This design was run with a modified .lib file in place of the original IHP SG13G2 PDK's. Gate delays, capacitances and power were changed (see the excerpt below), so these are not the results of the original IHP SG13G2. The PDK's .lef, .gds and wire RC files are unchanged.

<file path="src/rtl/secuenciador_pixeles_if.sv">
// Bus between the filter datapath controller (master) and the pixel
// capture sequencer (slave).
//
// Handshake: there is no back-pressure toward the upstream side. A pixel
// moves in any cycle where the sequencer is in its transfer phase and
// dato_valido is high. guardar_dato is the qualifying strobe seen by the
// register bank in that same cycle. dato_valido low stalls the walk for as
// long as it stays low. iniciar_cambio is a level sampled on every rising
// clock edge. fin_cambio is a single-cycle completion pulse.
interface secuenciador_pixeles_if #(
    parameter int NUM_PIXELES = 4,
    parameter int IDX_W       = (NUM_PIXELES > 1) ? $clog2(NUM_PIXELES) : 1
);
    logic                   iniciar_cambio;
    logic [IDX_W:0]         cantidad;
    logic                   dato_valido;
    logic                   abortar;
    logic [NUM_PIXELES-1:0] guardar_dato;
    logic [IDX_W-1:0]       valor_pixel;
    logic                   ocupado;
    logic                   fin_cambio;

    modport master (
        output iniciar_cambio, cantidad, dato_valido, abortar,
        input  guardar_dato, valor_pixel, ocupado, fin_cambio
    );

    modport slave (
        input  iniciar_cambio, cantidad, dato_valido, abortar,
        output guardar_dato, valor_pixel, ocupado, fin_cambio
    );
endinterface

</file>
<file path="src/rtl/secuenciador_pixeles.sv">
// Pixel-capture sequencer. It walks a pixel index from 0 to cuenta-1 and
// emits a one-hot store enable for each accepted pixel. It also supports
// stalls, abort, one queued start request and a done pulse.
module secuenciador_pixeles #(
    parameter int NUM_PIXELES = 4,
    parameter int IDX_W       = (NUM_PIXELES > 1) ? $clog2(NUM_PIXELES) : 1
) (
    input  logic                  clk,
    input  logic                  reset,
    secuenciador_pixeles_if.slave bus,
    output logic [1:0]            estado_dbg
);

    typedef enum logic [1:0] {
        E_INICIO = 2'b00,
        E_CAMBIO = 2'b01,
        E_FIN    = 2'b10
    } estado_t;

    localparam logic [IDX_W:0]         CUENTA_MAX = (IDX_W+1)'(NUM_PIXELES);
    localparam logic [NUM_PIXELES-1:0] UNO        = {{(NUM_PIXELES-1){1'b0}}, 1'b1};

    estado_t          estado, estado_sig;
    logic [IDX_W-1:0] indice, indice_sig;
    logic [IDX_W:0]   cuenta, cuenta_sig;
    logic             pendiente, pendiente_sig;
    logic             ultimo;

    // A count of 0 means the full bank, and anything larger is clamped to the bank size.
    function automatic logic [IDX_W:0] normalizar(input logic [IDX_W:0] c);
        if (c == '0 || int'(c) > NUM_PIXELES)
            return CUENTA_MAX;
        return c;
    endfunction

    assign ultimo     = ({1'b0, indice} == (cuenta - 1'b1));
    assign estado_dbg = estado;

    // State and datapath registers; asynchronous reset forces idle.
    always_ff @(posedge clk or negedge reset) begin
        if (!reset) begin
            estado    <= E_INICIO;
            indice    <= '0;
            cuenta    <= '0;
            pendiente <= 1'b0;
        end else begin
            estado    <= estado_sig;
            indice    <= indice_sig;
            cuenta    <= cuenta_sig;
            pendiente <= pendiente_sig;
        end
    end

    // Next-state and index/count/queue updates; abort overrides everything.
    always_comb begin
        estado_sig    = estado;
        indice_sig    = indice;
        cuenta_sig    = cuenta;
        pendiente_sig = pendiente;
        if (bus.abortar) begin
            estado_sig    = E_INICIO;
            indice_sig    = '0;
            pendiente_sig = 1'b0;
        end else begin
            case (estado)
                E_INICIO: begin
                    if (bus.iniciar_cambio) begin
                        cuenta_sig = normalizar(bus.cantidad);
                        indice_sig = '0;
                        estado_sig = E_CAMBIO;
                    end
                end
                E_CAMBIO: begin
                    // A start during a transfer is remembered once; repeats merge.
                    if (bus.iniciar_cambio)
                        pendiente_sig = 1'b1;
                    if (bus.dato_valido) begin
                        if (ultimo)
                            estado_sig = E_FIN;
                        else
                            indice_sig = indice + 1'b1;
                    end
                end
                E_FIN: begin
                    indice_sig    = '0;
                    pendiente_sig = 1'b0;
                    if (pendiente || bus.iniciar_cambio) begin
                        cuenta_sig = normalizar(bus.cantidad);
                        estado_sig = E_CAMBIO;
                    end else begin
                        estado_sig = E_INICIO;
                    end
                end
                default: begin
                    estado_sig    = E_INICIO;
                    indice_sig    = '0;
                    cuenta_sig    = '0;
                    pendiente_sig = 1'b0;
                end
            endcase
        end
    end

    // Outputs: the store enable is Mealy on dato_valido; the rest follows state.
    always_comb begin
        bus.guardar_dato = '0;
        bus.valor_pixel  = '0;
        bus.ocupado      = 1'b0;
        bus.fin_cambio   = 1'b0;
        case (estado)
            E_CAMBIO: begin
                bus.ocupado     = 1'b1;
                bus.valor_pixel = indice;
                if (bus.dato_valido)
                    bus.guardar_dato = UNO << indice;
            end
            E_FIN: begin
                bus.ocupado    = 1'b1;
                bus.fin_cambio = 1'b1;
            end
            default: ;
        endcase
    end

endmodule

</file>
<file path="src/flat_wrapper.sv">
// flat-port wrapper written by rule: the top's interface ports become plain ports
module secuenciador_pixeles_flat 
#(
    parameter int NUM_PIXELES = 4,
    parameter int IDX_W       = (NUM_PIXELES > 1) ? $clog2(NUM_PIXELES) : 1
)
  (clk, reset, estado_dbg, bus_iniciar_cambio, bus_cantidad, bus_dato_valido, bus_abortar, bus_guardar_dato, bus_valor_pixel, bus_ocupado, bus_fin_cambio);
  secuenciador_pixeles_if #(.NUM_PIXELES(NUM_PIXELES), .IDX_W(IDX_W)) bus_i ();
  input  logic clk;
  input  logic reset;
  output logic [1:0] estado_dbg;
  input wire logic [$bits(bus_i.iniciar_cambio)-1:0] bus_iniciar_cambio;
  input wire logic [$bits(bus_i.cantidad)-1:0] bus_cantidad;
  input wire logic [$bits(bus_i.dato_valido)-1:0] bus_dato_valido;
  input wire logic [$bits(bus_i.abortar)-1:0] bus_abortar;
  output wire logic [$bits(bus_i.guardar_dato)-1:0] bus_guardar_dato;
  output wire logic [$bits(bus_i.valor_pixel)-1:0] bus_valor_pixel;
  output wire logic [$bits(bus_i.ocupado)-1:0] bus_ocupado;
  output wire logic [$bits(bus_i.fin_cambio)-1:0] bus_fin_cambio;
  assign bus_i.iniciar_cambio = bus_iniciar_cambio;
  assign bus_i.cantidad = bus_cantidad;
  assign bus_i.dato_valido = bus_dato_valido;
  assign bus_i.abortar = bus_abortar;
  assign bus_guardar_dato = bus_i.guardar_dato;
  assign bus_valor_pixel = bus_i.valor_pixel;
  assign bus_ocupado = bus_i.ocupado;
  assign bus_fin_cambio = bus_i.fin_cambio;
  secuenciador_pixeles #(.NUM_PIXELES(NUM_PIXELES), .IDX_W(IDX_W)) u_core (.clk(clk), .reset(reset), .bus(bus_i), .estado_dbg(estado_dbg));
endmodule
</file>
<file path="config.mk">
export PLATFORM = ihp-sg13g2
export DESIGN_NAME = secuenciador_pixeles_flat
export DESIGN_NICKNAME = d
export VERILOG_FILES = /design/src/rtl/secuenciador_pixeles_if.sv /design/src/rtl/secuenciador_pixeles.sv /design/src/flat_wrapper.sv
export SDC_FILE = /design/constraint.sdc
export NUM_CORES = 1
export LEC_CHECK = 0
export ABC_AREA = 1
export BUFFER_PORTS_ARGS = -buffer_cell sg13g2_buf_2
export CAP_MARGIN = 15
export CORE_AREA = 20 20 83 86
export DETAILED_ROUTE_END_ITERATION = 10
export DIE_AREA = 0 0 103 106
export LIB_FILES = /design/modified/sg13g2_stdcell_typ_1p20V_25C.lib
export MAX_ROUTING_LAYER = Metal4
export SETUP_SLACK_MARGIN = 0.1
export SLEW_MARGIN = 20
export SYNTH_ARGS = -nofsm -noshare
export SYNTH_HDL_FRONTEND = slang
export SYNTH_SLANG_ARGS = --single-unit
export TNS_END_PERCENT = 30
</file>
<file path="constraint.sdc">
create_clock -name clk -period 0.8 [get_ports clk]
set_input_delay 0.08 -clock clk [delete_from_list [all_inputs] [get_ports clk]]
set_output_delay 0.08 -clock clk [all_outputs]
set_load 0.02 [all_outputs]
</file>
<file path="ihp-sg13g2_excerpts/config.mk">
# Excerpt of ihp-sg13g2/config.mk
# A value set with ?= is a default, which the design's own settings replace.
export DONT_USE_CELLS += \
sg13g2_lgcp_1 \
sg13g2_sighold \
sg13g2_slgcp_1 \
sg13g2_dfrbp_2
export MIN_ROUTING_LAYER    ?= Metal2
export MAX_ROUTING_LAYER    ?= Metal5
</file>
<file path="ihp-sg13g2_excerpts/tech.lef">
# Excerpt of ihp-sg13g2/lef/sg13g2_tech.lef
LAYER Metal2
  TYPE ROUTING ;
  DIRECTION VERTICAL ;
  PITCH 0.48 ;
  WIDTH 0.20 ;
END Metal2
LAYER Metal3
  TYPE ROUTING ;
  DIRECTION HORIZONTAL ;
  PITCH 0.42 ;
  WIDTH 0.20 ;
END Metal3
LAYER Metal4
  TYPE ROUTING ;
  DIRECTION VERTICAL ;
  PITCH 0.48 ;
  WIDTH 0.20 ;
END Metal4
LAYER Metal5
  TYPE ROUTING ;
  DIRECTION HORIZONTAL ;
  PITCH 0.42 ;
  WIDTH 0.20 ;
END Metal5
# Excerpt of ihp-sg13g2/lef/sg13g2_stdcell.lef
SITE CoreSite
  CLASS CORE ;
  SIZE 0.48 BY 3.78 ;
END CoreSite
</file>
<file path="ihp-sg13g2_excerpts/setRC.tcl">
# Excerpt of ihp-sg13g2/setRC.tcl
# Resistance in kohm and capacitance in pF, per um of wire. Final timing uses extracted values instead.
set_layer_rc -layer Metal2 -resistance 2.53519E-03 -capacitance 1.69121E-04
set_layer_rc -layer Metal3 -resistance 1.54329E-03 -capacitance 1.82832E-04
set_layer_rc -layer Metal4 -resistance 6.31424E-04 -capacitance 1.66454E-04
set_layer_rc -layer Metal5 -resistance 6.84051E-04 -capacitance 8.57431E-05
set_wire_rc -signal -resistance 2.07259E-03 -capacitance 1.73072E-04
set_wire_rc -clock -resistance 2.48603E-03 -capacitance 1.44812E-04
</file>
<file path="ihp-sg13g2_excerpts/modified/cells.lib">
/* modified .lib: these are not the original PDK's values */
/* Excerpt of the modified library that the flow read. Cells: for some kinds of gate, the type with
   the most instances after synthesis (run 1). It also covers part of the worst setup path after
   synthesis (run 1). Delay tables are given for some arcs of that path, cut to the rows and columns
   near its slews and loads. Of an arc's conditions, only those that set its delay on the path are
   kept. The other tables are samples, cut to their first index points. Everything else is left out.
   */
/* /design/modified/sg13g2_stdcell_typ_1p20V_25C.lib (modified) */
library (sg13g2_stdcell_typ_1p20V_25C) {
  delay_model : table_lookup;
  capacitive_load_unit (1,pf);
  leakage_power_unit : "1pW";
  time_unit : "1ns";
  voltage_unit : "1V";
  nom_voltage : 1.2;
  power_lut_template (POWER_7x7ds1) {
    variable_1 : input_transition_time;
    variable_2 : total_output_net_capacitance;
  }
  lu_table_template (TIMING_DELAY_7x7ds1) {
    variable_1 : input_net_transition;
    variable_2 : total_output_net_capacitance;
  }
  power_lut_template (passive_POWER_7x1ds1) {
    variable_1 : input_transition_time;
  }
  cell (sg13g2_a21oi_1) {
    area : 9.072;
    cell_leakage_power : 67.5414;
    pin (Y) {
      direction : "output";
      function : "!((A1*A2)+B1)";
      max_capacitance : 0.3;
      timing () {
        related_pin : "B1";
        timing_sense : negative_unate;
        timing_type : combinational;
        when : "(A1 * !A2)";
        cell_fall (TIMING_DELAY_7x7ds1) {
          index_1 ("0.0186, 0.0966, 0.174");
          index_2 ("0.001, 0.0234");
          values ( \
            "0.016028, 0.0535342", \
            "0.0317149, 0.0867766", \
            "0.0400625, 0.111614" \
          );
        }
      }
    }
    pin (A1) {
      direction : "input";
      capacitance : 0.00331531;
      rise_capacitance : 0.00328451;
      fall_capacitance : 0.00334611;
    }
    pin (A2) {
      direction : "input";
      capacitance : 0.00335444;
      rise_capacitance : 0.0034054;
      fall_capacitance : 0.00330348;
    }
    pin (B1) {
      direction : "input";
      capacitance : 0.00316612;
      rise_capacitance : 0.00324368;
      fall_capacitance : 0.00308857;
    }
  }
  cell (sg13g2_a21oi_2) {
    area : 14.5152;
    pin (Y) {
      direction : "output";
      function : "!((A1*A2)+B1)";
      max_capacitance : 0.6;
      timing () {
        related_pin : "A1";
        timing_sense : negative_unate;
        timing_type : combinational;
        cell_fall (TIMING_DELAY_7x7ds1) {
          index_1 ("0.174, 0.3294, 0.6408");
          index_2 ("0.001, 0.0468");
          values ( \
            "0.058079, 0.152992", \
            "0.0748426, 0.195024", \
            "0.0982102, 0.257658" \
          );
        }
      }
    }
    pin (A1) {
      direction : "input";
      capacitance : 0.00639434;
      rise_capacitance : 0.00633392;
      fall_capacitance : 0.00645476;
    }
    pin (A2) {
      direction : "input";
      capacitance : 0.00668831;
      rise_capacitance : 0.0067885;
      fall_capacitance : 0.00658812;
    }
    pin (B1) {
      direction : "input";
      capacitance : 0.00620412;
      rise_capacitance : 0.00635982;
      fall_capacitance : 0.00604842;
    }
  }
  cell (sg13g2_dfrbpq_1) {
    area : 48.9888;
    cell_leakage_power : 393.097;
    pin (Q) {
      direction : "output";
      function : "IQ";
      max_capacitance : 0.3;
      timing () {
        related_pin : "CLK";
        timing_sense : non_unate;
        timing_type : rising_edge;
        cell_rise (TIMING_DELAY_7x7ds1) {
          index_1 ("0.0186, 0.0966");
          index_2 ("0.0234, 0.039");
          values ( \
            "0.192754, 0.230439", \
            "0.225941, 0.263727" \
          );
        }
      }
    }
    pin (CLK) {
      direction : "input";
      capacitance : 0.0026035;
      rise_capacitance : 0.00279119;
      fall_capacitance : 0.00238453;
      internal_power () {
        rise_power (passive_POWER_7x1ds1) {
          index_1 ("0.0186, 0.0966, 0.174");
          values ( \
            "0.0148027, 0.0142851, 0.0143204" \
          );
        }
      }
    }
    pin (D) {
      direction : "input";
      capacitance : 0.00133444;
      rise_capacitance : 0.00132496;
      fall_capacitance : 0.00134394;
    }
    pin (RESET_B) {
      direction : "input";
      capacitance : 0.00478146;
      rise_capacitance : 0.00479079;
      fall_capacitance : 0.00477368;
    }
    ff (IQ,IQN) {
      clear : "RESET_B'";
      clocked_on : "CLK";
      next_state : "D";
    }
  }
  cell (sg13g2_inv_1) {
    area : 5.4432;
    cell_leakage_power : 39.692;
    pin (Y) {
      direction : "output";
      function : "!(A)";
      max_capacitance : 0.3;
      timing () {
        related_pin : "A";
        timing_sense : negative_unate;
        timing_type : combinational;
        cell_rise (TIMING_DELAY_7x7ds1) {
          index_1 ("0.0186, 0.0966");
          index_2 ("0.001, 0.0234, 0.039");
          values ( \
            "0.0191252, 0.0789541, 0.119167", \
            "0.0370451, 0.118462, 0.160278" \
          );
        }
      }
    }
    pin (A) {
      direction : "input";
      capacitance : 0.00346961;
      rise_capacitance : 0.00353223;
      fall_capacitance : 0.00340701;
    }
  }
  cell (sg13g2_nand2_1) {
    area : 7.2576;
    cell_leakage_power : 50.3723;
    pin (Y) {
      direction : "output";
      function : "!(A*B)";
      max_capacitance : 0.3;
      timing () {
        related_pin : "A";
        timing_sense : negative_unate;
        timing_type : combinational;
        cell_rise (TIMING_DELAY_7x7ds1) {
          index_1 ("0.0186, 0.0966");
          index_2 ("0.001, 0.0234");
          values ( \
            "0.0174929, 0.0668824", \
            "0.0336533, 0.099725" \
          );
        }
      }
      internal_power () {
        related_pin : "B";
        rise_power (POWER_7x7ds1) {
          index_1 ("0.0186, 0.0966");
          index_2 ("0.001, 0.0234, 0.039");
          values ( \
            "0.0022826, 0.00245524, 0.00242636", \
            "0.00210409, 0.00229595, 0.00230203" \
          );
        }
      }
    }
    pin (A) {
      direction : "input";
      capacitance : 0.00251076;
      rise_capacitance : 0.00254705;
      fall_capacitance : 0.00247447;
    }
    pin (B) {
      direction : "input";
      capacitance : 0.00259096;
      rise_capacitance : 0.00269355;
      fall_capacitance : 0.00248837;
    }
  }
  cell (sg13g2_nor2_1) {
    area : 7.2576;
    cell_leakage_power : 67.168;
    pin (Y) {
      direction : "output";
      function : "!(A+B)";
      max_capacitance : 0.3;
      timing () {
        related_pin : "B";
        timing_sense : negative_unate;
        timing_type : combinational;
        cell_rise (TIMING_DELAY_7x7ds1) {
          index_1 ("0.0186, 0.0966");
          index_2 ("0.001, 0.0234");
          values ( \
            "0.0318993, 0.151096", \
            "0.0524865, 0.182869" \
          );
        }
      }
      internal_power () {
        related_pin : "B";
        rise_power (POWER_7x7ds1) {
          index_1 ("0.0186, 0.0966");
          index_2 ("0.001, 0.0234");
          values ( \
            "0.00191086, 0.00226826", \
            "0.0018395, 0.00205158" \
          );
        }
      }
    }
    pin (A) {
      direction : "input";
      capacitance : 0.00316231;
      rise_capacitance : 0.00313267;
      fall_capacitance : 0.00319195;
    }
    pin (B) {
      direction : "input";
      capacitance : 0.00303582;
      rise_capacitance : 0.00311248;
      fall_capacitance : 0.00295915;
    }
  }
  cell (sg13g2_nor2b_1) {
    area : 9.072;
    pin (Y) {
      direction : "output";
      function : "!(A+!B_N)";
      max_capacitance : 0.3;
      timing () {
        related_pin : "B_N";
        timing_sense : positive_unate;
        timing_type : combinational;
        cell_rise (TIMING_DELAY_7x7ds1) {
          index_1 ("0.0966, 0.174");
          index_2 ("0.0234, 0.039");
          values ( \
            "0.213287, 0.29435", \
            "0.232853, 0.313888" \
          );
        }
      }
    }
    pin (A) {
      direction : "input";
      capacitance : 0.00304042;
      rise_capacitance : 0.00311728;
      fall_capacitance : 0.00296356;
    }
    pin (B_N) {
      direction : "input";
      capacitance : 0.00235657;
      rise_capacitance : 0.00238798;
      fall_capacitance : 0.00232517;
    }
  }
  cell (sg13g2_o21ai_1) {
    area : 9.072;
    cell_leakage_power : 116.509;
    pin (Y) {
      direction : "output";
      function : "!((A1+A2)*B1)";
      max_capacitance : 0.3;
      timing () {
        related_pin : "A1";
        timing_sense : negative_unate;
        timing_type : combinational;
        cell_rise (TIMING_DELAY_7x7ds1) {
          index_1 ("0.0186, 0.0966");
          index_2 ("0.001, 0.0234, 0.039");
          values ( \
            "0.0401049, 0.134176, 0.19859", \
            "0.057209, 0.153619, 0.218203" \
          );
        }
      }
    }
    pin (A1) {
      direction : "input";
      capacitance : 0.00320297;
      rise_capacitance : 0.00329097;
      fall_capacitance : 0.00311497;
    }
    pin (A2) {
      direction : "input";
      capacitance : 0.00317357;
      rise_capacitance : 0.00335116;
      fall_capacitance : 0.00299598;
    }
    pin (B1) {
      direction : "input";
      capacitance : 0.00304915;
      rise_capacitance : 0.00313464;
      fall_capacitance : 0.00296366;
    }
  }
}
</file>
# results with the modified .lib
### Cells and area after synthesis (run 1), for the excerpt's cell types

Cells by type
* nand2_1: number 20, total area 145.2 um2
* inv_1: number 10, total area 54.4 um2
* nor2_1: number 9, total area 65.3 um2
* dfrbpq_1: number 8, total area 391.9 um2
* o21ai_1: number 6, total area 54.4 um2
* a21oi_1: number 4, total area 36.3 um2
* a21oi_2: number 1, total area 14.5 um2
* nor2b_1: number 1, total area 9.1 um2
* types not in the excerpt (8): number 24, total area 232.2 um2
* total: number 83, total area 1003.4 um2

### Worst setup path after synthesis (run 1), arc by arc

Ideal clock, no wire load.

* kind: flip-flop to flip-flop
* launch clock arrival: 0.0000 ns

Arc by arc
* dfrbpq_1: arc CLK -> Q, edge in and out rise -> rise, input slew 0.0000 ns, fanout 6, load capacitance 0.0380 pF, arc delay 0.2201 ns, arrival at the output 0.2201 ns
* nor2b_1: arc B_N -> Y, edge in and out rise -> rise, input slew 0.1406 ns, fanout 3, load capacitance 0.0283 pF, arc delay 0.2499 ns, arrival at the output 0.4700 ns
* a21oi_2: arc A1 -> Y, edge in and out rise -> fall, input slew 0.2262 ns, fanout 6, load capacitance 0.0173 pF, arc delay 0.1005 ns, arrival at the output 0.5705 ns
* nor2_1: arc B -> Y, edge in and out fall -> rise, input slew 0.0732 ns, fanout 1, load capacitance 0.0032 pF, arc delay 0.0590 ns, arrival at the output 0.6295 ns
* a21oi_1: arc B1 -> Y, edge in and out rise -> fall, input slew 0.0504 ns, fanout 1, load capacitance 0.0013 pF, arc delay 0.0231 ns, arrival at the output 0.6527 ns

* data arrival time: 0.6527 ns
* data required time: 0.6949 ns
* slack: 0.0422 ns

# results with the modified .lib
==> results.cfg, run 1 <==
[sta]
fanout_violations = 0
setup_slack_ns = 0.01468
finalSetupViolCount = 0
drv_slew = 0
finClkSkew_ns = 0.003024
period_needed_ns = 0.7853
rsz0062_at_grt = yes
fmax_mhz = 1273
holdWs_ns = 0.03988
timing.final.hold_violations = 0
slew_headroom_pct = 94.97
tightestPinTransition_ns = 0.1261
timing.final.crit_share_pct = 98.17

[floorplanning]
die_area_um2 = 10920
core-area_um2 = 3774
die_x_um = 103
initial_core_util_pct = 26.59
n_tap_cell = 0
core.rowCount = 16
ios = 18
die_h_um = 106

[synth]
synth_top_area_share_pct = 39.06
yosysWarningCount = 1
yosysSeqAreaShare_pct = 39.06
post_synth.cell_area_avg_um2 = 12.09
yosysTopAreaCell = dfrbpq_1
syn_area_um2 = 1003
synth_comb_area_leader = simple AND/OR/NAND/NOR gates
syn_inst = 83
synth.distinct_cells = 16
synth_nets = 91
synthXorXnorAreaFrac_pct = 0
ys_seq_elements = 8
synth_common_cells = 20 x nand2_1, 11 x nand3_1, 10 x inv_1
synth.area.top_cells = dfrbpq_1 39%, nand2_1 14%, nand3_1 9.9%, nor2_1 6.5%, inv_1 5.4%
synth_most_common_cell = nand2_1
synthMuxAreaShare_pct = 0
synth_compound_area_share_pct = 10.49
synth-main-ff-cell = dfrbpq_1
yosys.area_share.simple_pct = 42.50

[cts]
cts_buffers = 3
clockBufferDepth = 2
h-tree-depth = 1
cts_tree = done
cts_sinks = 8
cts_root_buffer = buf_2
clk_pin_slew_worst_paths_ns = 0.05
clock_latency_ns = 0.16

[route]
drt-metal2-wl_um = 887
vias_per_cell = 5.279
totalWireLength_um = 2097
drtIter0Drc = 23
drc = 0
drtAntennaViolNets = 0
wl_metal3_um = 1199
wl_per_cell_um = 18.89
firstDrtPassIters = 4
via_count = 586
metal4_length_um = 10

[run_status]
status = finished clean

[power_and_ir_drop]
irDropWorstVdd_mv = 6.937
leakagePower_nw = 164.5
power.density_nw_per_um2 = 1428

[place]
placed_area_um2 = 1178
gp_congestion = 0.6770
place_ws_ns = 0.09451
dp.cells = 102
port_buffers = 17
dp_hpwl_um = 1644

[worst_hold_path]
min_from = bus_abortar
min_to = u_core.pendiente
min-delay-path-class = in2reg
hold_depth = 2

[grt]
antenna_found_initial = 0
grt_pass1_wl_um = 3492
grt_pass1_vias = 613
grtUsageTotal_pct = 4.142
overflow = 0
grt_max_degree = 9

[final_layout]
layout.cells.non_filler = 111
area_growth_pct = 37.25
layout-drive-gt1-share_pct = 40.54
fillers = 263
num-nets-final = 120
regArea_um2 = 397.4
finalInstanceArea_um2 = 1377
multi_input_area_um2 = 582.4
diodes = 0

[setup_path]
reg2regPathDepth = 8
reg2reg_to = u_core.indice[1]
cp_max_fo = 6
end_kind = primary output
crit_chain = nor2_2 > nand2_2 > nor3_2 > buf_2
start_kind = flop
worst_ep_required_time_ns = 0.72
crit_type = reg2out
cpMaxStageDelayCell = dfrbpq_2
r2r_start = u_core.estado_dbg[1]
r2r_slack_ns = 0.03
slowest_delay_ns = 0.19
arrival_ns = 0.71

[run]
drv_cap = 0
==> layout make-up <==
cell class                      instances  share of cell area [%]
Sequential cell                         8                   28.85
Multi-Input combinational cell         62                   42.29
Timing Repair Buffer                   24                   20.29
Inverter                               13                   6.061
Clock buffer                            4                   2.503
==> critical path, delay by kind of cell, from the launching register on <==
family	cells	cell delay, ns
and+or+nand+nor	3	0.25
DFF	1	0.19
buffers and inverters	1	0.11
==> state kept, by name, summed over array words and instances, names as in the netlist <==
name	cells
u_core.pendiente	1
u_core.indice	2
u_core.estado_dbg	2
u_core.cuenta	3
==> cell families after synthesis <==
| group | after synthesis |
|---|---|
| AND/OR/NAND/NOR | 51 |
| buffers and inverters | 13 |
| AO/OA/AOI/OAI | 11 |
| flip-flops | 8 |
==> report_power, final <==
part / internal [mW] / switching, mW
sequential: 0.957 / 0.0820
combinational: 0.352 / 0.398
clock: 0.0873 / 0.0907
total: 1.40 / 0.571
==> how the worst max path moves through the flow <==
stage,start,slack [ns],to
3_3_place_gp,u_core.estado_dbg[0],0.12,u_core.estado_dbg[0]
6_report,u_core.estado_dbg[1],0.01,bus_guardar_dato[3]
3_5_place_dp,u_core.estado_dbg[0],0.09,u_core.indice[0]
2_1_floorplan,u_core.estado_dbg[1],0.10,u_core.cuenta[0]
4_1_cts,u_core.estado_dbg[0],0.01,bus_guardar_dato[0]
5_1_grt,u_core.estado_dbg[0],-0.06,bus_guardar_dato[0]
==> metrics by stage <==
stage | setup TNS, ns | util (%) | power [mW]
after floorplan | 0 | - | 1.444
after global placement | 0 | 31.20 | 1.615
after detailed placement | 0 | 31.20 | 1.617
after CTS | 0 | 34.52 | 1.898
after global routing | -0.3317 | 36.49 | 2.094
final | 0 | 36.49 | 1.967
==> layout by cell type (no fill, tap or decap) <==
| cell type | count |
|---|---|
| inv_1 | 8 |
| nand2b_1 | 1 |
| nor3_2 | 2 |
| nand2_1 | 15 |
| nor3_1 | 1 |
| nand2_2 | 7 |
| buf_8 | 5 |
| inv_4 | 1 |
| buf_2 | 16 |
| dfrbpq_2 | 3 |
| nor2b_2 | 1 |
| inv_2 | 4 |
| o21ai_1 | 6 |
| nor2_1 | 5 |
| nand3b_1 | 3 |
| a21oi_2 | 1 |
| buf_1 | 7 |
| nor2_2 | 5 |
| a21oi_1 | 4 |
| dfrbpq_1 | 5 |
| nand3_1 | 11 |
==> routing by layer <==
metal	share of wire (%)	vias up	track usage (%)
Metal5	0	-	-
Metal2	42	255	6.069
Metal4	0.48	0	0
Metal1	-	327	-
Metal3	57	4	5.727
==> repair_timing <==
item                                    CTS  global route
resized for setup                        11            10
pin swaps                                 2             6
hold endpoints to repair                  0             0
hold buffers                              0             0
endpoints found under the setup margin   12            16
setup buffers                             4             1
(Power assumes the default switching activity.)
==> run 2: changes to the inputs <==
- clock period: 0.8 -> 0.9 ns (I/O delays scaled with it)
# results with the modified .lib
==> results.cfg, run 2 (synthesized netlist as in run 1, its figures left out) <==
[run_status]
status = finished clean

[grt]
grt_pass1_vias = 629
overflow = 0
grt_pass1_wl_um = 3672
grtUsageTotal_pct = 4.413
antenna_found_initial = 0
grt_max_degree = 9

[sta]
finalSetupViolCount = 0
slew_headroom_pct = 94.82
timing.final.hold_violations = 0
holdWs_ns = 0.05269
period_needed_ns = 0.8131
finClkSkew_ns = 0.0005081
rsz0062_at_grt = yes
fmax_mhz = 1230
tightestPinTransition_ns = 0.1298
drv_slew = 0
timing.final.crit_share_pct = 90.35
fanout_violations = 0
tns_ns = 0

[floorplanning]
core-area_um2 = 3774
initial_core_util_pct = 26.59
core.rowCount = 16
die_h_um = 106
ios = 18
die_x_um = 103
die_area_um2 = 10920
n_tap_cell = 0

[cts]
clock_latency_ns = 0.15
clk_pin_slew_worst_paths_ns = 0.05
cts_tree = done
clockBufferDepth = 2
cts_sinks = 8
cts_root_buffer = buf_2
cts_buffers = 3
h-tree-depth = 1

[setup_path]
r2r_slack_ns = 0.14
crit_type = reg2out
reg2reg_to = u_core.indice[0]
reg2regPathDepth = 8
cp_max_fo = 7
r2r_start = u_core.indice[1]
arrival_ns = 0.72
start_kind = flop
worst_ep_required_time_ns = 0.81
end_kind = primary output

[place]
port_buffers = 17
placed_area_um2 = 1158
dp.cells = 100
dp_hpwl_um = 1761
gp_congestion = 0.6268

[final_layout]
regMostFlops = u_core.cuenta
multi_input_area_um2 = 553.4
finalInstanceArea_um2 = 1248
area_growth_pct = 24.41
regArea_um2 = 395.5
num-nets-final = 116
diodes = 0
layout-drive-gt1-share_pct = 32.08
layout.cells.non_filler = 106
fillers = 267
largest_reg_flops = 3
final_cell_mix = 19 x nand2_1, 19 x buf_2, 11 x nand3_1

[worst_hold_path]
min-delay-path-class = in2reg
min_from = bus_abortar
hold_depth = 2
min_to = u_core.pendiente

[route]
drtAntennaViolNets = 0
drc = 0
via_count = 577
totalWireLength_um = 2277
drtIter0Drc = 36
metal4_length_um = 0
vias_per_cell = 5.443
wl_metal3_um = 1160
firstDrtPassIters = 4
drt-metal2-wl_um = 1116
wl_per_cell_um = 21.48

[power_and_ir_drop]
leakagePower_nw = 172.8
power.density_nw_per_um2 = 1311
irDropWorstVdd_mv = 7.644

[run]
drv_cap = 0
run 2: cell count changes in the layout (fill, tap and decap cells not counted), sizes merged:
cell and change:
buf -5
run 2: worst max-delay path by stage:
stage                              start                    to  slack, ns  cells past startpoint
detailed placement  u_core.estado_dbg[0]      u_core.indice[1]       0.15                      8
finish                  u_core.indice[0]   bus_guardar_dato[2]       0.09                      4
global placement    u_core.estado_dbg[0]  u_core.estado_dbg[1]       0.17                      6
CTS                 u_core.estado_dbg[0]   bus_guardar_dato[0]       0.08                      5
global route        u_core.estado_dbg[0]   bus_guardar_dato[1]      0.009                      5
floorplan           u_core.estado_dbg[1]      u_core.cuenta[2]       0.14                      4
run 2: worst max-delay path, cell delays in order (launching register included):
cell      delay, ns
dfrbpq_1       0.21
inv_1          0.11
nand2_1        0.07
nor2_1         0.06
buf_2          0.11
run 2: what timing repair did:
item / in CTS / in global routing
setup buffers: 2 / 1
endpoints found under the setup margin: 7 / 11
pin swaps: 0 / 2
hold buffers: 0 / 0
gates resized for setup: 3 / 5
run 2: routing by layer:
metal | track usage, % | vias up | part of all wire [%]
Metal2 | 6.759 | 255 | 49
Metal1 | - | 322 | -
Metal3 | 5.892 | 0 | 51
Metal4 | 0 | 0 | 0
Metal5 | - | - | 0
run 2: cell type report:
cell class / instances / share of cell area (%)
multi-input combinational: 62 / 44.33
sequential: 8 / 31.69
timing repair buffer: 20 / 15.26
inverter: 13 / 6.541
clock buffer: 3 / 2.180
run 2: power breakdown:
group | switching (mW) | internal, mW
registers | 0.0744 | 0.847
clock network | 0.0763 | 0.0653
logic | 0.345 | 0.229
total | 0.496 | 1.14
run 2: stage by stage:
step           util (%)  setup slack, ns  total power [mW]
3_3_place_gp      30.67           0.1674             1.415
2_1_floorplan         -           0.1422             1.275
4_1_cts           31.97          0.07885             1.599
3_5_place_dp      30.67           0.1540             1.432
5_1_grt           33.08         0.008578             1.743
6_report          33.08          0.08687             1.637
